### src/rtl/vin_pkg.sv
// Shared definitions for the vin synthetic video source: pattern encodings,
// color-bar palette and a width helper for counter/coordinate sizing.
package vin_pkg;

   typedef enum logic [1:0] {
      PAT_SOLID = 2'd0,
      PAT_RAMP  = 2'd1,
      PAT_BARS  = 2'd2,
      PAT_CHECK = 2'd3
   } pattern_e;

   // Index 0 is the leftmost bar (white), index 7 the rightmost (black).
   localparam logic [7:0][23:0] BAR_RGB = {
      24'h000000,
      24'h0000FF,
      24'hFF0000,
      24'hFF00FF,
      24'h00FF00,
      24'h00FFFF,
      24'hFFFF00,
      24'hFFFFFF
   };

   function automatic int width_of(input int n);
      return (n > 1) ? $clog2(n) : 1;
   endfunction

endpackage

### src/rtl/vin_timing_gen.sv
// Raster timing for the vin pattern generator: horizontal/vertical counters
// and the combinational sync, active-video and coordinate decode of their state.
module vin_timing_gen
   import vin_pkg::*;
#(
   parameter int H_ACTIVE = 800,
   parameter int H_FP     = 8,
   parameter int H_SYNC   = 4,
   parameter int H_BP     = 8,
   parameter int V_ACTIVE = 1200,
   parameter int V_FP     = 2,
   parameter int V_SYNC   = 2,
   parameter int V_BP     = 4,
   parameter int COL_W    = width_of(H_ACTIVE),
   parameter int ROW_W    = width_of(V_ACTIVE)
) (
   input  logic             clk,
   input  logic             rst,
   input  logic             en,
   output logic             hsync,
   output logic             vsync,
   output logic             valid,
   output logic             frame_start,
   output logic [COL_W-1:0] col,
   output logic [ROW_W-1:0] row
);

   localparam int H_TOTAL = H_SYNC + H_BP + H_ACTIVE + H_FP;
   localparam int V_TOTAL = V_SYNC + V_BP + V_ACTIVE + V_FP;
   localparam int HCNT_W  = width_of(H_TOTAL);
   localparam int VCNT_W  = width_of(V_TOTAL);
   localparam int H_BEG   = H_SYNC + H_BP;
   localparam int H_END   = H_BEG + H_ACTIVE;
   localparam int V_BEG   = V_SYNC + V_BP;
   localparam int V_END   = V_BEG + V_ACTIVE;

   logic [HCNT_W-1:0] hcnt;
   logic [VCNT_W-1:0] vcnt;
   logic              h_act;
   logic              v_act;

   // Dropping en parks both counters at the frame origin, so re-enabling
   // always begins a fresh frame.
   always_ff @(posedge clk or posedge rst) begin
      if (rst) begin
         hcnt <= '0;
         vcnt <= '0;
      end else if (!en) begin
         hcnt <= '0;
         vcnt <= '0;
      end else if (hcnt == HCNT_W'(H_TOTAL - 1)) begin
         hcnt <= '0;
         vcnt <= (vcnt == VCNT_W'(V_TOTAL - 1)) ? '0 : vcnt + 1'b1;
      end else begin
         hcnt <= hcnt + 1'b1;
      end
   end

   assign hsync       = (hcnt < HCNT_W'(H_SYNC));
   assign vsync       = (vcnt < VCNT_W'(V_SYNC));
   assign h_act       = (hcnt >= HCNT_W'(H_BEG)) && (hcnt < HCNT_W'(H_END));
   assign v_act       = (vcnt >= VCNT_W'(V_BEG)) && (vcnt < VCNT_W'(V_END));
   assign valid       = h_act && v_act;
   assign frame_start = (hcnt == '0) && (vcnt == '0);
   assign col         = COL_W'(hcnt - HCNT_W'(H_BEG));
   assign row         = ROW_W'(vcnt - VCNT_W'(V_BEG));

endmodule

### src/rtl/vin_pattern_gen.sv
// Synthetic two-pixel-per-clock RGB888 video source with selectable test
// patterns; drops in at the vin front end in place of the capture path.
module vin_pattern_gen
   import vin_pkg::*;
#(
   parameter int H_ACTIVE  = 800,
   parameter int H_FP      = 8,
   parameter int H_SYNC    = 4,
   parameter int H_BP      = 8,
   parameter int V_ACTIVE  = 1200,
   parameter int V_FP      = 2,
   parameter int V_SYNC    = 2,
   parameter int V_BP      = 4,
   parameter int BAR_SHIFT = 7
) (
   input  logic        clk,
   input  logic        rst,
   input  logic        en,
   input  logic [1:0]  pattern_sel,
   input  logic [7:0]  gray,
   output logic        out_vsync,
   output logic        out_hsync,
   output logic [47:0] out_color,
   output logic        out_valid
);

   localparam int COL_W   = width_of(H_ACTIVE);
   localparam int ROW_W   = width_of(V_ACTIVE);
   // Pixel x and row are widened so the fixed bit picks below always exist.
   localparam int X_MIN   = (BAR_SHIFT + 3 > 8) ? BAR_SHIFT + 3 : 8;
   localparam int X_W     = (COL_W + 1 > X_MIN) ? COL_W + 1 : X_MIN;
   localparam int ROWX_W  = (ROW_W > 4) ? ROW_W : 4;

   logic              hsync;
   logic              vsync;
   logic              valid;
   logic              frame_start;
   logic [COL_W-1:0]  col;
   logic [ROW_W-1:0]  row;
   logic [X_W-1:0]    x_even;
   logic [X_W-1:0]    x_odd;
   logic [ROWX_W-1:0] row_x;
   pattern_e          sel_q;
   logic [7:0]        gray_q;

   vin_timing_gen #(
      .H_ACTIVE (H_ACTIVE),
      .H_FP     (H_FP),
      .H_SYNC   (H_SYNC),
      .H_BP     (H_BP),
      .V_ACTIVE (V_ACTIVE),
      .V_FP     (V_FP),
      .V_SYNC   (V_SYNC),
      .V_BP     (V_BP),
      .COL_W    (COL_W),
      .ROW_W    (ROW_W)
   ) u_timing (
      .clk         (clk),
      .rst         (rst),
      .en          (en),
      .hsync       (hsync),
      .vsync       (vsync),
      .valid       (valid),
      .frame_start (frame_start),
      .col         (col),
      .row         (row)
   );

   assign x_even = X_W'({col, 1'b0});
   assign x_odd  = X_W'({col, 1'b1});
   assign row_x  = ROWX_W'(row);

   function automatic logic [23:0] pixel(input pattern_e sel,
                                         input logic [7:0] g,
                                         input logic [X_W-1:0] x,
                                         input logic [ROWX_W-1:0] r);
      logic [23:0] rgb;
      case (sel)
         PAT_SOLID: rgb = {g, g, g};
         PAT_RAMP:  rgb = {x[7:0], x[7:0], x[7:0]};
         PAT_BARS:  rgb = BAR_RGB[x[BAR_SHIFT+2:BAR_SHIFT]];
         default:   rgb = (x[3] ^ r[3]) ? 24'hFFFFFF : 24'h000000;
      endcase
      return rgb;
   endfunction

   // Selection is captured only at the frame origin; since the counters sit
   // at the origin while disabled, this also covers the first enabled cycle.
   always_ff @(posedge clk or posedge rst) begin
      if (rst) begin
         sel_q  <= PAT_SOLID;
         gray_q <= '0;
      end else if (en && frame_start) begin
         sel_q  <= pattern_e'(pattern_sel);
         gray_q <= gray;
      end
   end

   always_ff @(posedge clk or posedge rst) begin
      if (rst) begin
         out_hsync <= 1'b0;
         out_vsync <= 1'b0;
         out_valid <= 1'b0;
         out_color <= '0;
      end else if (!en) begin
         out_hsync <= 1'b0;
         out_vsync <= 1'b0;
         out_valid <= 1'b0;
         out_color <= '0;
      end else begin
         out_hsync <= hsync;
         out_vsync <= vsync;
         out_valid <= valid;
         out_color <= valid ? {pixel(sel_q, gray_q, x_even, row_x),
                               pixel(sel_q, gray_q, x_odd,  row_x)} : '0;
      end
   end

endmodule

### config.mk
export PLATFORM = ihp-sg13g2
export DESIGN_NAME = vin_pattern_gen
export DESIGN_NICKNAME = d
export VERILOG_FILES = /design/src/rtl/vin_pkg.sv /design/src/rtl/vin_timing_gen.sv /design/src/rtl/vin_pattern_gen.sv
export SDC_FILE = /design/constraint.sdc
export NUM_CORES = 1
export LEC_CHECK = 0
export BUFFER_PORTS_ARGS = -buffer_cell sg13g2_buf_2
export CAP_MARGIN = 20
export CORE_UTILIZATION = 55
export DETAILED_ROUTE_END_ITERATION = 12
export GPL_TIMING_DRIVEN = 0
export PLACE_DENSITY = 0.81
export SETUP_SLACK_MARGIN = 0.2
export SYNTH_ARGS = -nofsm -noshare
export SYNTH_HDL_FRONTEND = slang
export SYNTH_SLANG_ARGS = --single-unit
### constraint.sdc
create_clock -name clk -period 1.8 [get_ports clk]
set_input_delay 0.09 -clock clk [delete_from_list [all_inputs] [get_ports clk]]
set_output_delay 0.09 -clock clk [all_outputs]
set_load 0.005 [all_outputs]
; Yosys cells after proc, flatten, opt, wreduce, memory -nomap -nowiden
; Memory sizes are Yosys's and may differ from the RTL's.
; Cells that the tools add are included.
[classes]
n_eq_ne = 5
n_addsub = 4
n_reduce_logical = 8
bitwise = 1
magnitude_cmp = 7
mux = 14
[ops]
columns = operator, count
row1 = one-hot mux 24 bit (3 select lines), 2
row2 = two-way mux 48 bit, 2
row3 = two-way mux 24 bit, 2
row4 = two-way mux 11 bit, 3
row5 = two-way mux 10 bit, 2
row6 = adder 11 x 1 -> 11 bit (second input constant), 1
row7 = == test 11 bit (second input constant), 1
row8 = greater-or-equal comparator 11 x 3 -> 1 bit (second input constant), 1
row9 = zero test 11 bit, 1
row10 = less-than comparator 11 bit (second input constant), 1
row11 = less-than comparator 11 x 2 -> 1 bit (second input constant), 1
row12 = adder 10 x 1 -> 10 bit (second input constant), 1
row13 = == test 10 bit (second input constant), 1
row14 = greater-or-equal comparator 10 x 4 -> 1 bit (second input constant), 1
row15 = zero test 10 bit, 1
row16 = less-than comparator 10 bit (second input constant), 1
row17 = less-than comparator 10 x 3 -> 1 bit (second input constant), 1
row18 = subtractor 9 x 4 -> 9 bit (second input constant), 1
row19 = logical AND 1 bit, 5
row20 = less-than comparator 3 x 4 -> 1 bit (second input constant), 1
row21 = subtractor 4 x 3 -> 4 bit (second input constant), 1
row22 = two-way mux 1 bit, 3
row23 = == test 2 x 1 -> 1 bit (second input constant), 1
row24 = == test 2 bit (second input constant), 1
row25 = 3 further kinds, 3
[totals]
inputBits = 13
romBits = 192
out_inout_bits = 51
wordCells = 48
ff_bits = 82
memories = 1
[memory_table]
columns = name, words, word_bits, rd, rd_ports_with_merged_regs, wr, line
row1 = (name not given), 8, 24, 1, 0, 0, vin_pattern_gen.sv:81  ; PAT_BARS: rgb = BAR_RGB[x[BAR_SHIFT+2:BAR_SHIFT]];

; Depth between registers and ports, before layout
; Gate-level depths: netlist of run 1.
[logic_depth]
ltp_word = 6
mapped_depth = 9

; Cells and area by module
; Synthesis of run 1 repeated with hierarchy kept, for this count alone.
[hier_totals]
cells_unflattened = 335
area_unflattened_um2 = 5845.9
[by_module_without_submodules]
columns = mod, area_each_um2, cells_per_inst, n_inst
row1 = vin_timing_gen, 2932.0, 201, 1
row2 = vin_pattern_gen, 2913.9, 134, 1

; Least setup slack after synthesis of run 1
; OpenSTA, ideal clock, no wires.
[synth_timing]
kind = reg2reg
from = reg u_timing.hcnt[2]
to = reg out_color[38]
path_slack_ps = 626
path_stages_with_launch = 10
arrival_ps = 1049
required_ps = 1675
setup_time_ps = 125
path_buffers = 4
cell_sequence = dfrbpq_1 > buf_16 > and2_1 > buf_4 > o21ai_1 > a21oi_1 > or4_1 > buf_8 > buf_16 > a21oi_1
[synth_via]
elab_chain_len = 6
elab_cells_between_ends = 12
[synth_lines]
columns = item, line
row1 = from (decl), vin_timing_gen.sv:37  ; logic [HCNT_W-1:0] hcnt;
row2 = from (signal assigned), vin_timing_gen.sv:55  ; hcnt <= hcnt + 1'b1;
row3 = subtractor 9 x 4 -> 9 bit, vin_timing_gen.sv:65  ; assign col = COL_W'(hcnt - HCNT_W'(H_BEG));
row4 = memory (8 x 24 bit) or XOR 1 bit (tied branches), -
row5 = two-way mux 24 bit (on tied branches), -
row6 = one-hot mux 24 bit (3 select lines), vin_pattern_gen.sv:78  ; case (sel)
row7 = two-way mux 48 bit (*), vin_pattern_gen.sv:114  ; out_color <= valid ? {pixel(sel_q, gray_q, x_even, row_x),
row8 = two-way mux 48 bit (*), vin_pattern_gen.sv:105  ; end else if (!en) begin
row9 = to (signal assigned), vin_pattern_gen.sv:114
row10 = to (decl), vin_pattern_gen.sv:23  ; output logic [47:0] out_color,
; Every way passes the cells marked *; elsewhere a longest branch is shown, timed or not. The select of a mux whose other input is x is not followed.
; A chain may end at the register's enable or synchronous reset.

; Worst setup path after layout of run 1
[layout_timing]
from = reg u_timing.hcnt[2]
to = reg out_color[30]
; The elaborated chain is that of the path after synthesis.

==> results of run 1 <==
-- layer usage --
layer,wire [µm],global-route usage [%],vias up,part of all wire [%]
Metal1,-,-,1225,-
Metal2,5695,22.45,1063,55
Metal3,4296,11.81,55,41
Metal4,368,0.1825,3,3.5
Metal5,16,0,-,0.15
-- where the power goes --
group | internal, mW | switching (mW)
combinational | 0.122 | 0.139
sequential | 1.91 | 0.0305
clock | 0.672 | 0.377
total | 2.71 | 0.546
-- final timing paths --
check / slack (ns) / cells past startpoint / to
worst max-delay path: 0.25 / 11 / out_color[30]
worst min-delay path: 0.02 / 2 / out_hsync
worst max register to register: 0.25 / 11 / out_color[30]
worst min register to register: 0.32 / 1 / gray_q[2]
max in group asynchronous: 1.23 / 5 / u_timing.vcnt[2]
min in group asynchronous: 0.25 / 4 / out_color[41]
-- cell type report --
cell class | count | area, µm² | share of cell area (%)
Timing Repair Buffer | 94 | 899.9 | 13.36
Clock buffer | 17 | 391.9 | 5.817
Clock inverter | 3 | 16.33 | 0.2424
Buffer | 35 | 422.8 | 6.275
Sequential cell | 61 | 2988 | 44.36
Multi-Input combinational cell | 183 | 1974 | 29.30
Inverter | 8 | 43.55 | 0.6464
-- registers in the layout, summed over array words and instances (netlist names) --
register and count:
out_color 27, sel_q 2, u_timing.hcnt 10, gray_q 8, out_hsync 1, out_valid 1, u_timing.vcnt 11, out_vsync 1
-- what timing repair did --
item	in CTS	in global routing
gates resized for setup	3	2
pin swaps	0	1
endpoints found under the hold margin	10	0
hold buffers	10	0
endpoints found under the setup margin	16	24
setup buffers	0	1
-- stage by stage --
step | std cells | hold WS [ns] | worst slack (ns) | util (%) | total power, mW
finish | 401 | 0.02455 | 0.2495 | 72.10 | 3.252
global route | 401 | 0.006887 | 0.1551 | 72.10 | 3.358
CTS | 400 | 0.004947 | 0.1930 | 71.94 | 3.269
detailed placement | 370 | 0.2794 | 0.07224 | 65.77 | 2.204
global placement | 350 | 0.2784 | 0.04982 | 64.21 | 2.187
floorplan | 287 | 0.1838 | 0.4317 | - | 2.129
-- cells by family after synthesis --
group           after synthesis  synth area share, %
compound gates               46                8.322
xor+xnor                     26                6.952
buf+inv                      43                8.590
flops                        61                55.05
mux                          14                4.679
simple gates                 97                16.41
-- worst register-to-register path, stage delays in order, from the launching register on --
cell	delay (ns)
dfrbpq_1	0.21
buf_16	0.10
and2_1	0.07
buf_4	0.09
o21ai_1	0.12
a21oi_1	0.09
or4_1	0.23
buf_8	0.09
buf_4	0.11
buf_16	0.09
buf_2	0.11
a21oi_1	0.11
-- cell usage in the layout, fill, tap and decap left out, types with 4 or more instances in the layout --
cell | netlist | layout
buf_2 | 0 | 66
dfrbpq_1 | 61 | 61
buf_1 | 27 | 44
a21oi_1 | 33 | 33
nor2_1 | 32 | 32
nand2_1 | 19 | 19
buf_8 | 2 | 18
mux2_1 | 14 | 14
xor2_1 | 14 | 14
xnor2_1 | 12 | 12
inv_1 | 8 | 11
dlygate4sd3_1 | 0 | 10
nand4_1 | 7 | 7
nand3_1 | 7 | 7
and2_1 | 7 | 7
o21ai_1 | 6 | 6
buf_4 | 3 | 5
nor3_1 | 5 | 5
a21oi_2 | 5 | 5
and4_1 | 4 | 4
and3_1 | 4 | 4
==> out/qor.yml, run 1 <==
cp-end-kind: "flip-flop"
crit_required_ns: 1.98
synth_nets: 300
arrival_ns: 1.73
yosys_warnings: 1
drtPass1Iterations: 4
yosysMostFrequentCell: "dfrbpq_1"
first_global_vias: 2499
setup-violations-final: 0
fin_crit_sh_pct: 86.14
numClockSinks: 61
drv_fanout: 1
start_util_pct: 58.10
io_pins: 64
critPathKind: "reg2reg"
yosysTopAreaCellShare_pct: 55.05
synthTopCellsByCount: "61 x dfrbpq_1, 33 x a21oi_1, 32 x nor2_1"
violations: "max-fanout violations"
synthTopCellsByArea: "dfrbpq_1 55%, a21oi_1 5.5%, mux2_1 4.7%"
synth_flop_cell: "dfrbpq_1"
startpoint: "u_timing.hcnt[2]"
core_um2: 9344
avgSynthCellArea_um2: 18.92
drc: 0
wire_per_inst_um: 25.88
ant_nets: 0
rows: 25
cts_max_level: 4
slowest_stage: "or4_1"
clk_path_buf_depth: 2
grt_antenna_before_repair: 0
routed_via_density: 5.850
place_congestion: 0.4509
dieWidth_um: 134.4
grt_pass1_wl_um: 16460
path_clk_slew_ns: 0.03
postSynthCellCount: 287
place_hpwl_um: 7673
placedInstanceArea_um2: 6145
startpoint_type: "flip-flop"
drt-initial-drc-count: 169
synth_area_um2: 5429
wirelength_um: 10380
slew_headroom_pct: 90.24
status: "complete, but fails checks"
critical-path-top-delay-family: "buffers and inverters"
max_freq_mhz: 645.0
worst-path-max-fanout: 8
synth_area_leader_cell: "dfrbpq_1"
port_buffers: 63
grt_max_degree: 17
p_per_area_nw_per_um2: 482.7
hold_start: "en"
fill_cells: 403
peakVddDrop_mv: 4.481
die_height_um: 134.4
holdCritPathClass: "in2reg"
cpPeakStageDelay_ns: 0.23
fin_setup_tns_ns: 0
nets: 413
diodes: 0
syn_to_final_growth_pct: 24.10
rsz0062_at_grt: "true"
root_buffer: "buf_4"
final_hold_viol_count: 0
ys_seq_elements: 61
r2r_start: "u_timing.hcnt[2]"
fin_area_um2: 6737
tritoncts: "built"
dieArea_um2: 18050
grt_use_total_pct: 8.286
vias: 2346
finalClockSkew_ns: 0.003725
worst-path-buf-inv: 6
maxCapViolations: 0
final-max-slew-violation-count: 0
gr-total-overflow: 0
clock_latency_ns: 0.32
crit_chain: "buf_16 -> and2_1 -> buf_4 -> o21ai_1 -> a21oi_1 -> or4_1 -> buf_8 -> buf_4 -> buf_16 -> buf_2 -> a21oi_1"
power.leakage_nw: 214.3
yosysUniqueCellTypes: 28
period_needed_ns: 1.551
cts_buffers: 17
final_layout_size_suffix_gt1_share_pct: 24.94
tapCellCount: 0
tightest_slew_ns: 0.2446
ys_seq_area_share_pct: 55.05
Power figures use the tool's default switching activity.
==> inputs of run 2 (changes only) <==
--- a/config.mk
+++ b/config.mk
@@ -5,6 +5,7 @@
 export SDC_FILE = /design/constraint.sdc
 export NUM_CORES = 1
 export LEC_CHECK = 0
+export ABC_AREA = 1
 export BUFFER_PORTS_ARGS = -buffer_cell sg13g2_buf_2
 export CAP_MARGIN = 20
 export CORE_UTILIZATION = 55
==> out/qor.yml, run 2 <==
diodes: 0
place_hpwl_um: 7822
cts_max_level: 4
synth_area_leader_cell: "dfrbpq_1"
tritoncts: "built"
synth_flop_cell: "dfrbpq_1"
postSynthCellCount: 364
vias: 2619
worst-path-buf-inv: 4
slowest_stage: "dfrbpq_1"
gr-total-overflow: 0
p_per_area_nw_per_um2: 472.9
largest_reg_flops: 27
numClockSinks: 61
drt-initial-drc-count: 197
rows: 26
routed_via_density: 5.491
core_um2: 9765
critical-path-top-delay-family: "simple AND/OR/NAND/NOR gates"
layout.cells.non_filler: 477
status: "complete, but fails checks"
final_hold_viol_count: 0
drc: 0
synth_comb_area_leader: "simple AND/OR/NAND/NOR gates"
first_global_vias: 2611
start_util_pct: 56.17
cp.depth: 10
drt-metal2-wl_um: 5770
max_freq_mhz: 681.5
fin_crit_sh_pct: 81.52
mostFrequentLayoutCell: "buf_2"
grt_antenna_before_repair: 0
dieWidth_um: 134.9
setup-violations-final: 0
routed-wl-metal4_um: 228
cts_buffers: 17
placedCellCount: 443
ant_nets: 0
setup_ws_ns: 0.3326
rsz0062_at_grt: "false"
critPathKind: "reg2reg"
fin_setup_tns_ns: 0
fin_area_um2: 6784
tapCellCount: 0
synthXorXnorAreaFrac_pct: 1.059
peakVddDrop_mv: 6.283
path_clk_slew_ns: 0.03
grt_use_total_pct: 8.166
ys_seq_area_share_pct: 54.48
yosys_warnings: 1
synthTopCellsByCount: "61 x dfrbpq_1, 61 x nor2_1, 55 x inv_1"
synthMuxAreaShare_pct: 0
fill_cells: 464
synthTopCellsByArea: "dfrbpq_1 54%, nor2_1 8.1%, nand2_1 5.7%"
place_congestion: 0.4836
io_pins: 64
cp_common_cell: "buf_8"
reg2reg_depth: 10
crit_required_ns: 2.00
violations: "max-fanout violations"
synthSimpleGateAreaFrac_pct: 26.17
holdCritPathClass: "in2async"
synth-compound-area-share_pct: 6.947
layout_common_cells: "64 x buf_2, 61 x nor2_1, 61 x dfrbpq_1"
cp-end-kind: "flip-flop"
yosysTopAreaCellShare_pct: 54.48
ys_seq_elements: 61
startpoint_type: "flip-flop"
worst-path-max-fanout: 8
top_regs: "out_color (27), u_timing.vcnt (11), u_timing.hcnt (10)"
period_needed_ns: 1.467
drtPass1Iterations: 4
synth_nets: 377
nets: 489
cpPeakStageDelay_ns: 0.25
drv_fanout: 1
dpl_worst_slack_ns: 0.2686
grt_max_degree: 17
dieArea_um2: 18190
yosysUniqueCellTypes: 24
die_height_um: 134.9
power.leakage_nw: 231.6
slew_headroom_pct: 89.73
arrival_ns: 1.66
final-max-slew-violation-count: 0
crit_chain: "nand2_2 -> nand3_1 -> nor2_2 -> nand2_1 -> nand4_1 -> buf_8 -> buf_2 -> buf_8 -> buf_1 -> a21oi_1"
root_buffer: "buf_4"
grt_pass1_wl_um: 16200
port_buffers: 63
wire_per_inst_um: 21.58
clk_path_buf_depth: 2
maxCapViolations: 0
tightest_slew_ns: 0.2575
clock_latency_ns: 0.33
regMostFlops: "out_color"
r2r_slack_ns: 0.33
wirelength_um: 10290
placedInstanceArea_um2: 6173
syn_to_final_growth_pct: 23.69
synth_area_um2: 5485
finalClockSkew_ns: 0.007191
avgSynthCellArea_um2: 15.07
final_layout_size_suffix_gt1_share_pct: 23.48
wl_metal3_um: 4295
run 2: changes by cell type in the layout (fill, tap and decap cells not counted), moves of 6 or more:
cell / previous run / this run
and2_1: 7 / 1
inv_1: 11 / 58
o21ai_1: 6 / 17
xnor2_1: 12 / 3
nor2_1: 32 / 61
nand3_1: 7 / 16
xor2_1: 14 / 1
a21oi_1: 33 / 25
nor2_2: 0 / 9
mux2_1: 14 / 0
nand2_2: 0 / 9
nor3_1: 5 / 18
nand2_1: 19 / 43
run 2: cells by family after synthesis:
| logic type | Yosys count |
|---|---|
| simple gates | 171 |
| buf+inv | 86 |
| flops | 61 |
| compound gates | 42 |
| xor+xnor | 4 |
run 2: final cells by class:
class                      instances  area, µm²  share of cell area [%]
clock buffer                      17      391.9                   5.777
timing repair buffer              93      890.9                   13.13
buffer                            28      301.2                   4.440
inverter                          58      321.1                   4.734
multi-input combinational        217       1874                   27.63
clock inverter                     3      16.33                  0.2407
sequential                        61       2988                   44.05
run 2: timing repair:
| item | 4_1_cts | 5_1_grt |
|---|---|---|
| hold buffers | 11 | 0 |
| setup buffers | 0 | 3 |
| gates resized for setup | 0 | 1 |
| setup endpoints to repair | 0 | 16 |
| hold endpoints to repair | 12 | 0 |
run 2: power breakdown:
| group | switching [mW] | internal [mW] |
|---|---|---|
| sequential | 0.0181 | 1.90 |
| combinational | 0.152 | 0.0897 |
| clock | 0.371 | 0.673 |
| total | 0.541 | 2.67 |
run 2: worst paths after layout:
kind | start | end
hold reg to reg | gray_q[6] | gray_q[6]
hold / removal | rst | out_color[43]
setup / recovery | u_timing.hcnt[2] | out_color[37]
setup reg to reg | u_timing.hcnt[2] | out_color[37]
min in group clk | gray[6] | gray_q[6]
max in group asynchronous | rst | out_color[32]
run 2: per-stage QoR:
stage               hold slack, ns  utilization (%)  total power, mW
floorplan                   0.1756                -            2.096
global placement            0.2530            62.02            2.154
detailed placement          0.2537            63.21            2.164
CTS                         0.1790            69.23            3.228
global route                0.1699            69.47            3.321
finish                      0.1862            69.47            3.208
run 2: worst min-delay path, stage by stage:
cell and delay, ns:
buf_2 0.06, inv_1 0.07, buf_1 0.16
run 2: routing by layer:
metal   share of wire [%]  global-route usage, %  vias to the layer above
Metal3                 42                  12.12                       60
Metal2                 56                  21.68                     1163
Metal1                  -                      -                     1396
Metal4                2.2                      0                        0
Metal5                  0                      0                        -
==> inputs of run 3 (changes only) <==
--- a/config.mk
+++ b/config.mk
@@ -5,7 +5,7 @@
 export SDC_FILE = /design/constraint.sdc
 export NUM_CORES = 1
 export LEC_CHECK = 0
-export ABC_AREA = 1
+export ABC_AREA = 0
 export BUFFER_PORTS_ARGS = -buffer_cell sg13g2_buf_2
 export CAP_MARGIN = 20
 export CORE_UTILIZATION = 55
==> constraint.sdc (replaced) <==
create_clock -name clk -period 1.46 [get_ports clk]
set_input_delay 0.073 -clock clk [delete_from_list [all_inputs] [get_ports clk]]
set_output_delay 0.073 -clock clk [all_outputs]
set_load 0.005 [all_outputs]
==> out/qor.yml, run 3 (synthesized netlist as in run 1, its figures left out) <==
path_clk_slew_ns: 0.03
place_congestion: 0.4531
drv_fanout: 1
cp.depth: 15
rows: 25
syn_to_final_growth_pct: 38.74
max_freq_mhz: 678.2
wl_metal3_um: 5288
crit_chain: "buf_16 -> and2_1 -> buf_8 -> o21ai_1 -> buf_1 -> buf_1 -> buf_1 -> buf_1 -> buf_1 -> buf_1 -> buf_1 -> buf_1 -> buf_1 -> a21o_2 -> a21oi_1"
finalClockSkew_ns: 0.004307
wirelength_um: 12910
maxCapViolations: 0
dieWidth_um: 134.4
dieArea_um2: 18050
r2r_start: "u_timing.hcnt[2]"
rsz0062_at_grt: "true"
core_um2: 9344
diodes: 0
slowest_stage: "dfrbpq_2"
mostFrequentLayoutCell: "buf_1"
drt-metal2-wl_um: 6714
tightest_slew_ns: 0.2927
period_needed_ns: 1.475
peakVddDrop_mv: 4.028
vias: 2728
r2r_slack_ns: -0.01
p_per_area_nw_per_um2: 545.5
fin_crit_sh_pct: 101.0
worst-path-max-fanout: 5
power.leakage_nw: 188.7
setup_ws_ns: -0.01456
die_height_um: 134.4
setup.worst_path.end: "out_color[38]"
arrival_ns: 1.67
place_hpwl_um: 7554
r2r_end: "out_color[38]"
critical-path-top-delay-family: "buffers and inverters"
drc: 0
routed_via_density: 6.243
dpl_worst_slack_ns: -0.2668
fin_hold_ws_ns: 0.2069
ant_nets: 0
reg2reg_depth: 15
nets: 449
final_hold_viol_count: 0
slew_headroom_pct: 88.33
largest_reg_flops: 27
cpPeakStageDelay_ns: 0.19
busiest_layer: "Metal2"
clock_latency_ns: 0.33
crit_required_ns: 1.66
startpoint: "u_timing.hcnt[2]"
final_layout_size_suffix_gt1_share_pct: 35.70
wire_per_inst_um: 29.54
grt_max_degree: 17
io_pins: 64
status: "complete, but fails checks"
layout.cells.non_filler: 437
critPathKind: "reg2reg"
layout_common_cells: "67 x buf_1, 66 x buf_2, 51 x dfrbpq_1"
top_regs: "out_color (27), u_timing.vcnt (11), u_timing.hcnt (10)"
grt_antenna_before_repair: 0
root_buffer: "buf_4"
fin_area_um2: 7532
cp-end-kind: "flip-flop"
cts_buffers: 17
grt_use_total_pct: 9.108
numClockSinks: 61
gr-total-overflow: 0
worst-path-buf-inv: 11
clk_path_buf_depth: 2
tritoncts: "built"
start_util_pct: 58.10
first_global_vias: 2589
placedInstanceArea_um2: 6140
drt-initial-drc-count: 193
regMostFlops: "out_color"
cts_max_level: 4
routed-wl-metal4_um: 904
port_buffers: 63
placedCellCount: 369
grtUsagemetal3_pct: 13.26
drtPass1Iterations: 4
utilization_pct: 80.60
setup-violations-final: 2
startpoint_type: "flip-flop"
violations: "max-fanout violations, negative setup slack"
tapCellCount: 0
holdCritPathClass: "in2async"
cp_common_cell: "buf_1"
final-max-slew-violation-count: 0
metal4_usage_pct: 0.2868
grt_util_metal2_pct: 24.22
grt_pass1_wl_um: 18040
## run 3: cell count changes in the layout (fill, tap and decap cells not counted), sizes merged, moves of 11 or more
cell   previous run  this run
xor2              1        14
inv              61        11
mux2              0        14
nand2            52        19
o21ai            17         6
a21oi            25        38
buf             127       171
nor2             70        32
nor3             21         5
## run 3: per-layer routing
layer   up-vias  share of wire, %
Metal3      145                41
Metal1     1309                 -
Metal5        -                 0
Metal4        0               7.0
Metal2     1274                52
## run 3: where the power goes
part / internal, mW / switching, mW
logic: 0.174 / 0.220
clock network: 0.830 / 0.486
registers: 2.36 / 0.0410
## run 3: per-stage QoR
step	power [mW]	setup TNS [ns]
2_1_floorplan	2.623	0
3_3_place_gp	2.694	0
3_5_place_dp	2.717	-4.677
4_1_cts	4.059	0
5_1_grt	4.227	-0.6246
6_report	4.108	-0.02296
## run 3: area by class of cell
cell class / count / area [µm²]
buffer: 35 / 442.7
clock buffer: 17 / 391.9
sequential: 61 / 3006
clock inverter: 3 / 16.33
multi-input combinational: 183 / 2137
fill: 327 / 1813
inverter: 8 / 50.80
timing repair buffer: 130 / 1486
## run 3: worst min-delay path by stage
stage	from	to	cells past startpoint
floorplan	en	out_hsync	1
CTS	rst	u_timing.hcnt[8]	4
finish	rst	u_timing.hcnt[8]	4
global route	rst	out_color[41]	4
detailed placement	gray[1]	gray_q[1]	2
global placement	gray[6]	gray_q[6]	2
## run 3: repair_timing
item | 4_1_cts | 5_1_grt
cloned | 0 | 0
hold buffers | 11 | 0
pin swaps | 12 | 12
hold endpoints to repair | 11 | 0
setup endpoints to repair | 44 | 48
gates resized for setup | 49 | 29
setup buffers | 27 | 10
## run 3: tightest hold or removal path: stages
cell	delay, ns
buf_2	0.06
inv_2	0.02
buf_1	0.10
buf_1	0.15
